--- src/rtl/xbar_pkg.sv ---
// rtl/xbar_pkg.sv - shared types and default sizes for the crossbar arbiter
// Purpose: per-input request FSM state type and default port/payload sizes.
// Ports: none (package).
package xbar_pkg;

  localparam int XBAR_NUM_PORTS = 4;
  localparam int XBAR_DATA_W    = 16;

  typedef enum logic [1:0] {
    IN_IDLE   = 2'd0,
    IN_ACTIVE = 2'd1,
    IN_DONE   = 2'd2
  } in_state_e;

endpackage

--- src/rtl/rr_arbiter.sv ---
// rtl/rr_arbiter.sv - combinational round-robin pick starting after the last winner
// Purpose: grants the first requester found at ptr_i+1, ptr_i+2, ... modulo N.
// Ports:
//   req_i  [N]  request vector
//   ptr_i  [W]  index of the previous winner
//   gnt_o  [N]  one-hot grant, all zero when no request is present
//   idx_o  [W]  index of the granted requester (0 when none)
module rr_arbiter #(
  parameter  int N = 4,
  localparam int W = $clog2(N)
) (
  input  logic [N-1:0] req_i,
  input  logic [W-1:0] ptr_i,
  output logic [N-1:0] gnt_o,
  output logic [W-1:0] idx_o
);

  int           cand;
  logic [W-1:0] cand_idx;
  logic         found;

  always_comb begin
    gnt_o    = '0;
    idx_o    = '0;
    found    = 1'b0;
    cand     = 0;
    cand_idx = '0;
    // Walk the ring once, beginning just after the previous winner.
    for (int k = 1; k <= N; k++) begin
      cand = int'(ptr_i) + k;
      if (cand >= N) begin
        cand = cand - N;
      end
      cand_idx = W'(cand);
      if (!found && req_i[cand_idx]) begin
        found           = 1'b1;
        gnt_o[cand_idx] = 1'b1;
        idx_o           = cand_idx;
      end
    end
  end

endmodule

--- src/rtl/xbar_arbiter.sv ---
// rtl/xbar_arbiter.sv - NUM_PORTS x NUM_PORTS crossbar with per-output round-robin slots
// Purpose: each input captures a target mask and payload, then every targeted
//   output slot pulls the payload when it wins arbitration; the input pulses
//   req_ready once all its targets have been served.
// Config: define XBAR_MULTICAST_EN to serve the whole mask; otherwise only the
//   lowest set bit of the mask is kept.
// Ports:
//   clk, rst_n    clock, asynchronous active-low reset
//   req_valid     [N]        input i presents a request
//   req_target    [N*N]      target-output mask of input i
//   req_data      [N*DATA_W] payload of input i
//   req_ready     [N]        one-cycle pulse: request of input i delivered
//   out_valid     [N]        output slot j holds a payload
//   out_data      [N*DATA_W] payload of slot j
//   out_src       [N*PTR_W]  input index that produced slot j
//   out_ready     [N]        sink consumes slot j this cycle
module xbar_arbiter
  import xbar_pkg::*;
#(
  parameter  int NUM_PORTS = XBAR_NUM_PORTS,
  parameter  int DATA_W    = XBAR_DATA_W,
  localparam int PTR_W     = $clog2(NUM_PORTS)
) (
  input  logic                           clk,
  input  logic                           rst_n,
  input  logic [NUM_PORTS-1:0]           req_valid,
  input  logic [NUM_PORTS*NUM_PORTS-1:0] req_target,
  input  logic [NUM_PORTS*DATA_W-1:0]    req_data,
  output logic [NUM_PORTS-1:0]           req_ready,
  output logic [NUM_PORTS-1:0]           out_valid,
  output logic [NUM_PORTS*DATA_W-1:0]    out_data,
  output logic [NUM_PORTS*PTR_W-1:0]     out_src,
  input  logic [NUM_PORTS-1:0]           out_ready
);

  // Reset pointer value makes input 0 the first candidate after reset.
  localparam logic [PTR_W-1:0] PTR_RST = PTR_W'(NUM_PORTS - 1);

  in_state_e            state_q [NUM_PORTS];
  in_state_e            state_d [NUM_PORTS];
  logic [NUM_PORTS-1:0] pend_q  [NUM_PORTS];
  logic [NUM_PORTS-1:0] pend_d  [NUM_PORTS];
  logic [DATA_W-1:0]    data_q  [NUM_PORTS];
  logic [DATA_W-1:0]    data_d  [NUM_PORTS];

  logic [NUM_PORTS-1:0] ovalid_q;
  logic [NUM_PORTS-1:0] ovalid_d;
  logic [DATA_W-1:0]    odata_q [NUM_PORTS];
  logic [DATA_W-1:0]    odata_d [NUM_PORTS];
  logic [PTR_W-1:0]     osrc_q  [NUM_PORTS];
  logic [PTR_W-1:0]     osrc_d  [NUM_PORTS];
  logic [PTR_W-1:0]     rr_q    [NUM_PORTS];
  logic [PTR_W-1:0]     rr_d    [NUM_PORTS];

  // arb_req/arb_gnt are indexed [output][input]; taken is [input][output].
  logic [NUM_PORTS-1:0] arb_req [NUM_PORTS];
  logic [NUM_PORTS-1:0] arb_gnt [NUM_PORTS];
  logic [PTR_W-1:0]     arb_idx [NUM_PORTS];
  logic [NUM_PORTS-1:0] taken   [NUM_PORTS];
  logic [NUM_PORTS-1:0] slot_free;
  logic [NUM_PORTS-1:0] tgt;

  always_comb begin
    for (int j = 0; j < NUM_PORTS; j++) begin
      arb_req[j] = '0;
      for (int i = 0; i < NUM_PORTS; i++) begin
        arb_req[j][i] = (state_q[i] == IN_ACTIVE) && pend_q[i][j];
      end
    end
  end

  for (genvar g = 0; g < NUM_PORTS; g++) begin : g_port
    rr_arbiter #(.N(NUM_PORTS)) u_rr_arbiter (
      .req_i (arb_req[g]),
      .ptr_i (rr_q[g]),
      .gnt_o (arb_gnt[g]),
      .idx_o (arb_idx[g])
    );

    assign out_data[g*DATA_W +: DATA_W] = odata_q[g];
    assign out_src[g*PTR_W +: PTR_W]    = osrc_q[g];
    assign req_ready[g]                 = (state_q[g] == IN_DONE);
  end

  assign out_valid = ovalid_q;

  // A grant only takes effect when the slot can accept a new payload.
  always_comb begin
    slot_free = ~ovalid_q | out_ready;
    for (int i = 0; i < NUM_PORTS; i++) begin
      taken[i] = '0;
      for (int j = 0; j < NUM_PORTS; j++) begin
        taken[i][j] = slot_free[j] & arb_gnt[j][i];
      end
    end
  end

  always_comb begin
    state_d  = state_q;
    pend_d   = pend_q;
    data_d   = data_q;
    ovalid_d = ovalid_q;
    odata_d  = odata_q;
    osrc_d   = osrc_q;
    rr_d     = rr_q;
    tgt      = '0;

    // Output slots: reload on a win (back-to-back when consumed), else drain.
    for (int j = 0; j < NUM_PORTS; j++) begin
      if (slot_free[j]) begin
        if (|arb_gnt[j]) begin
          ovalid_d[j] = 1'b1;
          odata_d[j]  = data_q[arb_idx[j]];
          osrc_d[j]   = arb_idx[j];
          rr_d[j]     = arb_idx[j];
        end else begin
          ovalid_d[j] = 1'b0;
        end
      end
    end

    // Input FSMs.
    for (int i = 0; i < NUM_PORTS; i++) begin
      case (state_q[i])
        IN_IDLE: begin
          if (req_valid[i]) begin
            tgt = req_target[i*NUM_PORTS +: NUM_PORTS];
`ifndef XBAR_MULTICAST_EN
            // Two's-complement trick isolates the lowest set bit.
            tgt = tgt & (-tgt);
`endif
            pend_d[i]  = tgt;
            data_d[i]  = req_data[i*DATA_W +: DATA_W];
            state_d[i] = (tgt == '0) ? IN_DONE : IN_ACTIVE;
          end
        end
        IN_ACTIVE: begin
          pend_d[i] = pend_q[i] & ~taken[i];
          if (pend_d[i] == '0) begin
            state_d[i] = IN_DONE;
          end
        end
        IN_DONE: begin
          state_d[i] = IN_IDLE;
        end
        default: begin
          state_d[i] = IN_IDLE;
        end
      endcase
    end
  end

  always_ff @(posedge clk or negedge rst_n) begin
    if (!rst_n) begin
      for (int k = 0; k < NUM_PORTS; k++) begin
        state_q[k] <= IN_IDLE;
        pend_q[k]  <= '0;
        data_q[k]  <= '0;
        odata_q[k] <= '0;
        osrc_q[k]  <= '0;
        rr_q[k]    <= PTR_RST;
      end
      ovalid_q <= '0;
    end else begin
      state_q  <= state_d;
      pend_q   <= pend_d;
      data_q   <= data_d;
      ovalid_q <= ovalid_d;
      odata_q  <= odata_d;
      osrc_q   <= osrc_d;
      rr_q     <= rr_d;
    end
  end

endmodule

--- config.mk ---
export PLATFORM = ihp-sg13g2
export DESIGN_NAME = xbar_arbiter
export DESIGN_NICKNAME = d
export VERILOG_FILES = /design/src/rtl/xbar_pkg.sv /design/src/rtl/rr_arbiter.sv /design/src/rtl/xbar_arbiter.sv
export SDC_FILE = /design/constraint.sdc
export NUM_CORES = 1
export LEC_CHECK = 0
export BUFFER_PORTS_ARGS = -buffer_cell sg13g2_buf_4
export CAP_MARGIN = 20
export CORE_MARGIN = 25
export CORE_UTILIZATION = 57
export CTS_CLUSTER_DIAMETER = 100
export DETAILED_ROUTE_END_ITERATION = 6
export GPL_ROUTABILITY_DRIVEN = 0
export GPL_TIMING_DRIVEN = 0
export HOLD_SLACK_MARGIN = 0.12
export PLACE_DENSITY = 0.78
export SKIP_LAST_GASP = 1
export SLEW_MARGIN = 15
export SYNTH_ARGS = -nofsm -noshare
export SYNTH_HDL_FRONTEND = slang
export SYNTH_HIERARCHICAL = 1
export SYNTH_SLANG_ARGS = --single-unit
--- constraint.sdc ---
create_clock -name clk -period 1.7 [get_ports clk]
set_input_delay 0.34 -clock clk [delete_from_list [all_inputs] [get_ports clk]]
set_output_delay 0.34 -clock clk [all_outputs]
set_load 0.02 [all_outputs]
==> impl_metrics.py, run 1 <==
metrics = {
    "setup_path": {
        "critPathKind": "reg -> reg",
        "critPathMaxFanout": 8,
        "end_kind": "register",
        "start_kind": "register",
        "r2r_start": "state_q[2]",
        "timing.rr.end": "out_data[62]",
        "crit_required_ns": 1.95,
        "cp.arrival_ns": 2.03,
        "worstSetupStartpoint": "state_q[2]",
        "reg2reg_depth": 15,
        "reg2reg_slack_ns": -0.08,
    },
    "cells_and_area": {
        "layout.nets": 1308,
        "antennaDiodeCount": 0,
        "drive_gt1_share_pct": 34.4,
        "fin_cells": 1228,
        "area_delta_synth_final_pct": 41.4,
    },
    "die": {
        "die_h_um": 225,
        "nWellTaps": 0,
        "row_count": 46,
        "core_area_mm2": 0.0304,
        "initial_utilization_pct": 57.7,
        "fp.dieArea_mm2": 0.0508,
        "die_width_um": 225,
        "num_io_pins": 170,
    },
    "route": {
        "vias": 8406,
        "wl_metal3_um": 20200,
        "first_pass_iters": 5,
        "wl_um": 48100,
        "routedWlPerCell_um": 39.1,
        "metal2Wirelength_um": 24400,
        "drtAntennaViolNets": 0,
        "vias_per_cell": 6.85,
        "drc": 0,
        "drt_iter0_drc": 687,
        "metal4_length_um": 3450,
    },
    "timing": {
        "drv_fanout": 1,
        "rsz0062_at_grt": "yes",
        "finalClockSkew_ns": 0.00940,
        "worst_pin_slew_ns": 0.377,
        "setup_violations": 73,
        "maxSlewHeadroom_pct": 85.0,
        "slew_violations": 0,
        "min_period_ns": 1.78,
        "post-route-worst-setup-slack_ns": -0.0803,
        "period_share_pct": 105,
        "setup_tns_ns": -2.76,
        "max_freq_mhz": 562,
        "finalHoldViolCount": 0,
    },
    "hold_path": {
        "min_from": "req_data[2]",
        "min_delay_path_depth": 2,
        "min_to": "data_q[50]",
        "hp-class": "in -> reg",
    },
    "synthesis": {
        "synth_top_area_cell": "dfrbpq_1",
        "syn_area_per_cell_um2": 23.0,
        "ys_top_cells_by_area": "dfrbpq_1 48%, mux4_1 14%, mux2_1 14%",
        "synthDistinctLibCells": 32,
        "syn-cell-area_mm2": 0.0175,
        "synth.most_common_cell": "dfrbpq_1",
        "yosysSeqAreaShare_pct": 48.1,
        "synthFlopType": "dfrbpq_1",
        "ys_warn_count": 7,
        "synthCells": 763,
        "synth_top_area_share_pct": 48.1,
        "syn-num-nets": 853,
        "yosys-top-cells-count": "172 x dfrbpq_1, 134 x mux2_1, 64 x mux4_1, 56 x a21oi_1, 52 x inv_1",
        "yosys_register_bits": 172,
    },
    "global_route": {
        "grt_max_degree": 17,
        "antenna_found_initial": 0,
        "grt_use_total_pct": 11.3,
        "grt_pass1_wl_um": 64200,
        "grt_pass1_vias": 8025,
        "grt_overflow": 0,
    },
    "place": {
        "dp_slack_ns": -1.10,
        "portBuffers": 168,
        "hpwl_um": 31000,
        "dpl.cell_count": 1002,
    },
    "cts": {
        "clockBufferDepth": 3,
        "cts_sinks": 172,
        "postCtsHoldBufs": 0,
        "tritoncts": "built",
        "root_buffer": "buf_8",
        "numCtsBuffers": 49,
        "insertion_delay_ns": 0.38,
        "h-tree-depth": 5,
        "clkTransAtPathRegs_ns": 0.03,
    },
    "run": {
        "cap_viol_max_count": 0,
    },
    "outcome": {
        "failed_checks": "max-fanout violations, negative setup slack",
        "outcome": "finished with violations",
    },
    "power": {
        "leakage_uw": 0.656,
        "ir_drop_mv": 21.9,
        "p_per_area_mw_per_mm2": 1140,
    },
}
## logic make-up after synthesis
logic type	Yosys count	share of synthesized area [%]
buffers and inverters	99	7.52
flip-flops	172	48.1
AND/OR/NAND/NOR	171	9.49
AO/OA/AOI/OAI	121	6.89
multiplexers	200	28.0
## sequential cells by signal, indices dropped and copies added (netlist names)
| register | cells |
|---|---|
| rr_q | 8 |
| out_valid | 4 |
| out_src | 8 |
| out_data | 64 |
| pend_q | 16 |
| data_q | 64 |
| state_q | 8 |
## through the flow
stage	utilization, %	total power, µW	instance area [µm²]	hold WS (ns)
after floorplan	-	17200	17500	0.263
after global placement	65.7	20000	20000	0.272
after detailed placement	67.4	20600	20500	0.277
after CTS	78.2	26500	23700	0.122
after global routing	81.6	29200	24800	0.127
final	81.6	28300	24800	0.158
## cells in the final DEF, fill, tap and decap left out, drive strengths merged
cell type / instances
nand2b: 26
mux2: 136
nor2b: 22
nand3: 6
nor4: 11
dfrbpq: 172
mux4: 64
nor2: 44
or4: 2
buf: 500
nand2: 12
a21o: 14
and2: 8
a22oi: 6
a21oi: 65
nor3: 17
nand3b: 13
or2: 6
o21ai: 36
inv: 64
and3: 4
## routing by layer
layer	part of all wire [%]	vias to the layer above	global-route usage, %
Metal1	-	3915	-
Metal2	51	4067	28.2
Metal3	42	422	17.5
Metal4	7.2	2	0.858
Metal5	0.0062	-	0
## power breakdown
group          internal (µW)  switching, µW  total, µW
clock network           2810           1410       4220
logic                   9090           5450      14500
registers               8350           1160       9510
total                  20300           8010      28300
## what timing repair did
| item | in CTS | in global routing |
|---|---|---|
| pin swaps | 21 | 33 |
| hold endpoints to repair | 0 | 0 |
| setup endpoints to repair | 91 | 92 |
| setup buffers | 120 | 63 |
| resized for setup | 135 | 89 |
## worst max-delay path, cell delays in order, from the launching register on
cell and delay (ns):
dfrbpq_2 0.18, buf_8 0.07, buf_8 0.07, nand3b_1 0.13, buf_1 0.11, inv_2 0.07
buf_1 0.10, nor2_1 0.04, o21ai_1 0.07, nand3_1 0.16, buf_8 0.12, buf_16 0.08
buf_16 0.07, buf_16 0.08, mux4_1 0.21, mux2_1 0.09
## layout make-up
| type | count | area [µm²] |
|---|---|---|
| Sequential cell | 172 | 8440 |
| Multi-Input combinational cell | 492 | 7980 |
| Timing Repair Buffer | 407 | 5370 |
| Clock buffer | 49 | 1500 |
| Buffer | 44 | 1120 |
| Inverter | 52 | 308 |
| Clock inverter | 12 | 65.3 |
| Fill cell | 930 | 5600 |
## worst max path at each step
| stage | end | slack, ns | cells after the start |
|---|---|---|---|
| 2_1_floorplan | out_data[56] | 0.19 | 10 |
| 6_report | out_data[62] | -0.08 | 15 |
| 3_3_place_gp | out_data[31] | -0.23 | 10 |
| 4_1_cts | out_data[31] | -0.06 | 13 |
| 3_5_place_dp | out_data[62] | -1.10 | 13 |
| 5_1_grt | out_data[9] | -0.16 | 15 |
Note: power is estimated with default switching activity, not from simulation.
==> inputs of run 2 (changes only) <==
--- a/config.mk
+++ b/config.mk
@@ -21,3 +21,4 @@
 export SYNTH_HDL_FRONTEND = slang
 export SYNTH_HIERARCHICAL = 1
 export SYNTH_SLANG_ARGS = --single-unit
+export TNS_END_PERCENT = 20
==> run 2 against run 1 <==
Clock-buffer cell count did not move. Fmax barely moved. Final cell count fell by 1.1%. Critical endpoint is now out_data[15]. Via count fell by 4.8%. The run still ends with max-fanout violations, negative setup slack unresolved. Critical path type unchanged. Worst hold slack got worse by 0.0019 ns. Sequential power fell by 0.4%. Setup slack got worse by 0.00065 ns. First-iteration DRC count fell by 25%. Clock power fell by 0.9%. Routed wire length fell by 6.4%.
==> impl_metrics.py, run 2 (same netlist as run 1, synthesis figures left out) <==
metrics = {
    "setup_path": {
        "critical_path.top_delay_family": "simple AND/OR/NAND/NOR gates",
        "cp.depth": 12,
        "critPathSlowestCell": "dfrbpq_1",
        "timing.rr.end": "out_data[15]",
        "critPathMaxFanout": 8,
        "worstSetupEndpoint": "out_data[15]",
        "crit_required_ns": 1.96,
        "reg2reg_depth": 12,
        "critPathKind": "reg -> reg",
        "cp.arrival_ns": 2.04,
        "start_kind": "register",
        "max_stage_delay_ns": 0.18,
        "end_kind": "register",
        "cp_cell_sequence": "buf_8, nor2b_2, and2_2, buf_1, nand2b_1, a21o_1, a21o_1, nor4_2, a21oi_2, buf_8, buf_2, mux2_1",
        "r2r_start": "state_q[1]",
        "reg2reg_slack_ns": -0.08,
        "worstSetupStartpoint": "state_q[1]",
        "cp.buffers_inverters": 4,
    },
    "timing": {
        "period_share_pct": 105,
        "finalClockSkew_ns": 0.0142,
        "setup_violations": 76,
        "min_period_ns": 1.78,
        "worst_pin_slew_ns": 0.384,
        "max_freq_mhz": 562,
        "post-route-worst-setup-slack_ns": -0.0809,
        "slew_violations": 0,
        "maxSlewHeadroom_pct": 84.7,
        "rsz0062_at_grt": "yes",
        "finalHoldViolCount": 0,
        "hold-worst-slack_ns": 0.156,
        "drv_fanout": 1,
    },
    "cts": {
        "numCtsBuffers": 49,
        "insertion_delay_ns": 0.38,
        "tritoncts": "built",
        "clockBufferDepth": 3,
        "root_buffer": "buf_8",
        "clkTransAtPathRegs_ns": 0.03,
        "h-tree-depth": 5,
        "cts_sinks": 172,
    },
    "place": {
        "portBuffers": 168,
        "hpwl_um": 31000,
        "dp_slack_ns": -1.10,
    },
    "route": {
        "metal4_length_um": 2290,
        "routedWlPerCell_um": 37.0,
        "vias": 8003,
        "wl_um": 45000,
        "vias_per_cell": 6.59,
        "metal2Wirelength_um": 23300,
        "drc": 0,
        "drtAntennaViolNets": 0,
        "first_pass_iters": 5,
        "drt_iter0_drc": 516,
        "wl_metal3_um": 19300,
    },
    "global_route": {
        "grt_use_total_pct": 11.1,
        "grt_max_degree": 17,
        "grt_overflow": 0,
        "antenna_found_initial": 0,
        "grt_pass1_wl_um": 63100,
        "grt_pass1_vias": 7952,
    },
    "power": {
        "ir_drop_mv": 27.5,
        "leakage_uw": 0.663,
        "p_per_area_mw_per_mm2": 1120,
    },
    "die": {
        "row_count": 46,
        "fp.dieArea_mm2": 0.0508,
        "core_area_mm2": 0.0304,
        "num_io_pins": 170,
        "die_h_um": 225,
        "nWellTaps": 0,
        "die_width_um": 225,
        "initial_utilization_pct": 57.7,
    },
    "cells_and_area": {
        "antennaDiodeCount": 0,
        "final_common_cell": "buf_4",
        "area_delta_synth_final_pct": 38.6,
        "drive_gt1_share_pct": 31.9,
        "layout.nets": 1295,
        "final_cell_mix": "182 x buf_4, 166 x dfrbpq_1, 163 x buf_1",
    },
    "outcome": {
        "outcome": "finished with violations",
        "failed_checks": "max-fanout violations, negative setup slack",
    },
    "run": {
        "cap_viol_max_count": 0,
    },
    "hold_path": {
        "hp-class": "in -> reg",
    },
}
-- run 2: changes by cell type in the layout (fill, tap and decap cells not counted), moves of 2 or more --
cell,previous run,this run
a21oi_1,45,49
a21oi_2,20,16
buf_1,167,163
buf_16,43,34
buf_2,27,19
buf_4,179,182
buf_8,84,81
dlygate4sd3_1,0,8
inv_2,11,9
inv_4,1,3
nor2_1,27,40
nor2_2,17,4
-- run 2: through the flow --
stage	TNS (ns)	std cells	instance area (µm²)	util, %	power, µW
after CTS	-1.90	1172	23600	77.6	26200
final	-3.04	1215	24300	80.0	27300
after global routing	-9.32	1215	24300	80.0	28300
after detailed placement	-59.45	1002	20500	67.4	20600
after global placement	-5.97	931	20000	65.7	20000
after floorplan	0	763	17500	-	17200
-- run 2: report_power, final --
part	internal [µW]	total [µW]	switching, µW
Clock	2810	4180	1370
Sequential	8350	9470	1110
Combinational	8470	13600	5130
Total	19600	27300	7610
-- run 2: final cells by class --
| class | count | area, µm² |
|---|---|---|
| multi-input combinational | 492 | 7900 |
| fill | 1012 | 6090 |
| clock inverter | 12 | 65.3 |
| clock buffer | 49 | 1500 |
| inverter | 52 | 316 |
| buffer | 45 | 1060 |
| sequential | 172 | 8440 |
| timing repair buffer | 393 | 5020 |
-- run 2: worst reg2reg max path: stages (launching register included) --
cell	delay, ns
dfrbpq_1	0.18
buf_8	0.09
nor2b_2	0.14
and2_2	0.17
buf_1	0.09
nand2b_1	0.09
a21o_1	0.15
a21o_1	0.14
nor4_2	0.14
a21oi_2	0.12
buf_8	0.12
buf_2	0.10
mux2_1	0.14
-- run 2: metal layers --
layer | vias to the layer above | GRT usage [%] | share of wire [%]
Metal5 | - | 0 | 0.013
Metal4 | 2 | 0.232 | 5.1
Metal3 | 324 | 17.5 | 43
Metal2 | 3791 | 27.8 | 52
Metal1 | 3886 | - | -
-- run 2: how the worst min path moves through the flow --
stage | startpoint | end | slack, ns | depth (start not counted)
2_1_floorplan | pend_q[4] | pend_q[4] | 0.26 | 2
6_report | req_data[2] | data_q[50] | 0.16 | 2
3_5_place_dp | pend_q[5] | pend_q[5] | 0.28 | 2
4_1_cts | req_data[7] | data_q[55] | 0.12 | 2
3_3_place_gp | pend_q[7] | pend_q[7] | 0.27 | 2
5_1_grt | req_data[40] | data_q[24] | 0.12 | 2
-- run 2: what timing repair did --
item,CTS,global route
gates resized for setup,122,42
pin swaps,20,22
setup buffers,111,44
endpoints found under the setup margin,91,100
cloned,0,0
endpoints found under the hold margin,0,8
hold buffers,0,8
==> inputs of run 3 (changes only) <==
--- a/config.mk
+++ b/config.mk
@@ -7,14 +7,15 @@
 export LEC_CHECK = 0
 export BUFFER_PORTS_ARGS = -buffer_cell sg13g2_buf_4
 export CAP_MARGIN = 20
+export CORE_ASPECT_RATIO = 2
 export CORE_MARGIN = 25
-export CORE_UTILIZATION = 57
+export CORE_UTILIZATION = 46
 export CTS_CLUSTER_DIAMETER = 100
 export DETAILED_ROUTE_END_ITERATION = 6
 export GPL_ROUTABILITY_DRIVEN = 0
 export GPL_TIMING_DRIVEN = 0
 export HOLD_SLACK_MARGIN = 0.12
-export PLACE_DENSITY = 0.78
+export PLACE_DENSITY = 0.64
 export SKIP_LAST_GASP = 1
 export SLEW_MARGIN = 15
 export SYNTH_ARGS = -nofsm -noshare
==> run 3 against run 2 <==
The run still ends with max-fanout violations, negative setup slack unresolved. Largest cell class unchanged. Combinational power is essentially flat. First-iteration DRC count down 3.5%. Routed wire length down 1.3%. Cell area down 0.45%. Sequential share of layout area up 0.16 points.
==> impl_metrics.py, run 3 (same netlist as run 1, synthesis figures left out) <==
metrics = {
    "cts": {
        "insertion_delay_ns": 0.39,
        "h-tree-depth": 5,
        "root_buffer": "buf_8",
        "cts_sinks": 172,
        "numCtsBuffers": 49,
        "tritoncts": "built",
        "clockBufferDepth": 3,
        "clkTransAtPathRegs_ns": 0.03,
    },
    "timing": {
        "setup_violations": 6,
        "rsz0062_at_grt": "yes",
        "slew_violations": 0,
        "drv_fanout": 1,
        "min_period_ns": 1.74,
        "maxSlewHeadroom_pct": 85.1,
        "period_share_pct": 103,
        "max_freq_mhz": 574,
        "finalHoldViolCount": 0,
        "finalClockSkew_ns": 0.0182,
        "post-route-worst-setup-slack_ns": -0.0435,
        "worst_pin_slew_ns": 0.372,
    },
    "cells_and_area": {
        "drive_gt1_share_pct": 31.9,
        "area_delta_synth_final_pct": 38.0,
        "antennaDiodeCount": 0,
        "final_common_cell": "buf_4",
        "final_cell_mix": "182 x buf_4, 165 x dfrbpq_1, 134 x mux2_1",
        "layout.nets": 1253,
        "final_util_pct": 64.7,
    },
    "global_route": {
        "grt_overflow": 0,
        "grt_max_degree": 17,
        "antenna_found_initial": 0,
        "grt_pass1_vias": 7747,
        "grt_use_total_pct": 9.47,
        "grt_pass1_wl_um": 63300,
    },
    "route": {
        "drc": 0,
        "routedWlPerCell_um": 37.8,
        "vias": 7571,
        "drt_iter0_drc": 498,
        "drtAntennaViolNets": 0,
        "first_pass_iters": 4,
        "vias_per_cell": 6.45,
        "wl_um": 44400,
    },
    "setup_path": {
        "cp.depth": 14,
        "critPathKind": "reg -> reg",
        "critPathMaxFanout": 8,
        "cp_cell_sequence": "buf_8, buf_4, nand3b_1, buf_4, inv_4, nand2b_2, a21o_1, nand3_1, buf_8, buf_16, buf_16, buf_16, mux4_1, mux2_1",
        "start_kind": "register",
        "end_kind": "register",
        "cp.buffers_inverters": 8,
        "reg2reg_depth": 14,
        "crit_required_ns": 1.95,
        "max_stage_delay_ns": 0.25,
        "cp_common_cell": "buf_16",
        "critical_path.top_delay_family": "buffers and inverters",
        "critPathSlowestCell": "mux4_1",
        "cp.arrival_ns": 2.00,
    },
    "place": {
        "dp_slack_ns": -1.24,
        "portBuffers": 168,
        "hpwl_um": 33500,
    },
    "hold_path": {
        "hp-class": "in -> reg",
        "min_delay_path_depth": 2,
    },
    "power": {
        "ir_drop_mv": 12.9,
        "p_per_area_mw_per_mm2": 1110,
        "leakage_uw": 1.07,
    },
    "die": {
        "row_count": 72,
        "num_io_pins": 170,
        "fp.dieArea_mm2": 0.0613,
        "initial_utilization_pct": 46.9,
        "nWellTaps": 0,
        "core_area_mm2": 0.0374,
        "die_width_um": 188,
        "die_h_um": 326,
    },
    "run": {
        "cap_viol_max_count": 0,
    },
    "outcome": {
        "outcome": "finished with violations",
        "failed_checks": "max-fanout violations, negative setup slack",
    },
}
run 3: worst paths after layout:
kind                                end         start  slack, ns
max reg2reg                out_data[31]    state_q[4]      -0.04
min                          data_q[37]  req_data[21]       0.15
min reg2reg                  pend_q[11]    pend_q[11]       0.28
min in group asynchronous    state_q[5]         rst_n       0.31
max                        out_data[31]    state_q[4]      -0.04
max in group asynchronous  out_data[43]         rst_n       0.46
run 3: timing repair:
action / 4_1_cts / 5_1_grt
setup buffers: 78 / 19
pin swaps: 22 / 13
hold buffers: 12 / 15
endpoints found under the hold margin: 12 / 15
resized for setup: 138 / 26
endpoints found under the setup margin: 103 / 94
run 3: power breakdown:
group          switching [µW]  internal, µW
Clock                    1370          2810
Sequential               1060          8350
Combinational            4990          8330
run 3: area by class of cell:
cell class / instances / area, µm²
fillers: 1734 / 13200
multi-input cells: 492 / 7880
plain buffers: 44 / 1080
clock inverters: 12 / 65.3
repair buffers: 352 / 4900
inverters: 52 / 312
flip-flops and latches: 172 / 8440
clock buffers: 49 / 1500
run 3: stage by stage:
step	TNS [ns]	cells	area (µm²)	total power, µW	hold WS [ns]
2_1_floorplan	0	763	17500	17200	0.263
3_3_place_gp	-15.03	931	20000	20200	0.271
3_5_place_dp	-68.53	1001	20500	20800	0.276
4_1_cts	-1.17	1150	23800	26700	0.124
5_1_grt	-6.76	1173	24200	28100	0.120
6_report	-0.0858	1173	24200	26900	0.153
run 3: per-layer routing:
layer   routed length [µm]  vias to the layer above  GRT usage [%]
Metal1                   -                     3797              -
Metal2               25000                     3625           25.6
Metal3               17900                      147           13.5
Metal4                1440                        2          0.136
Metal5                  36                        -              0
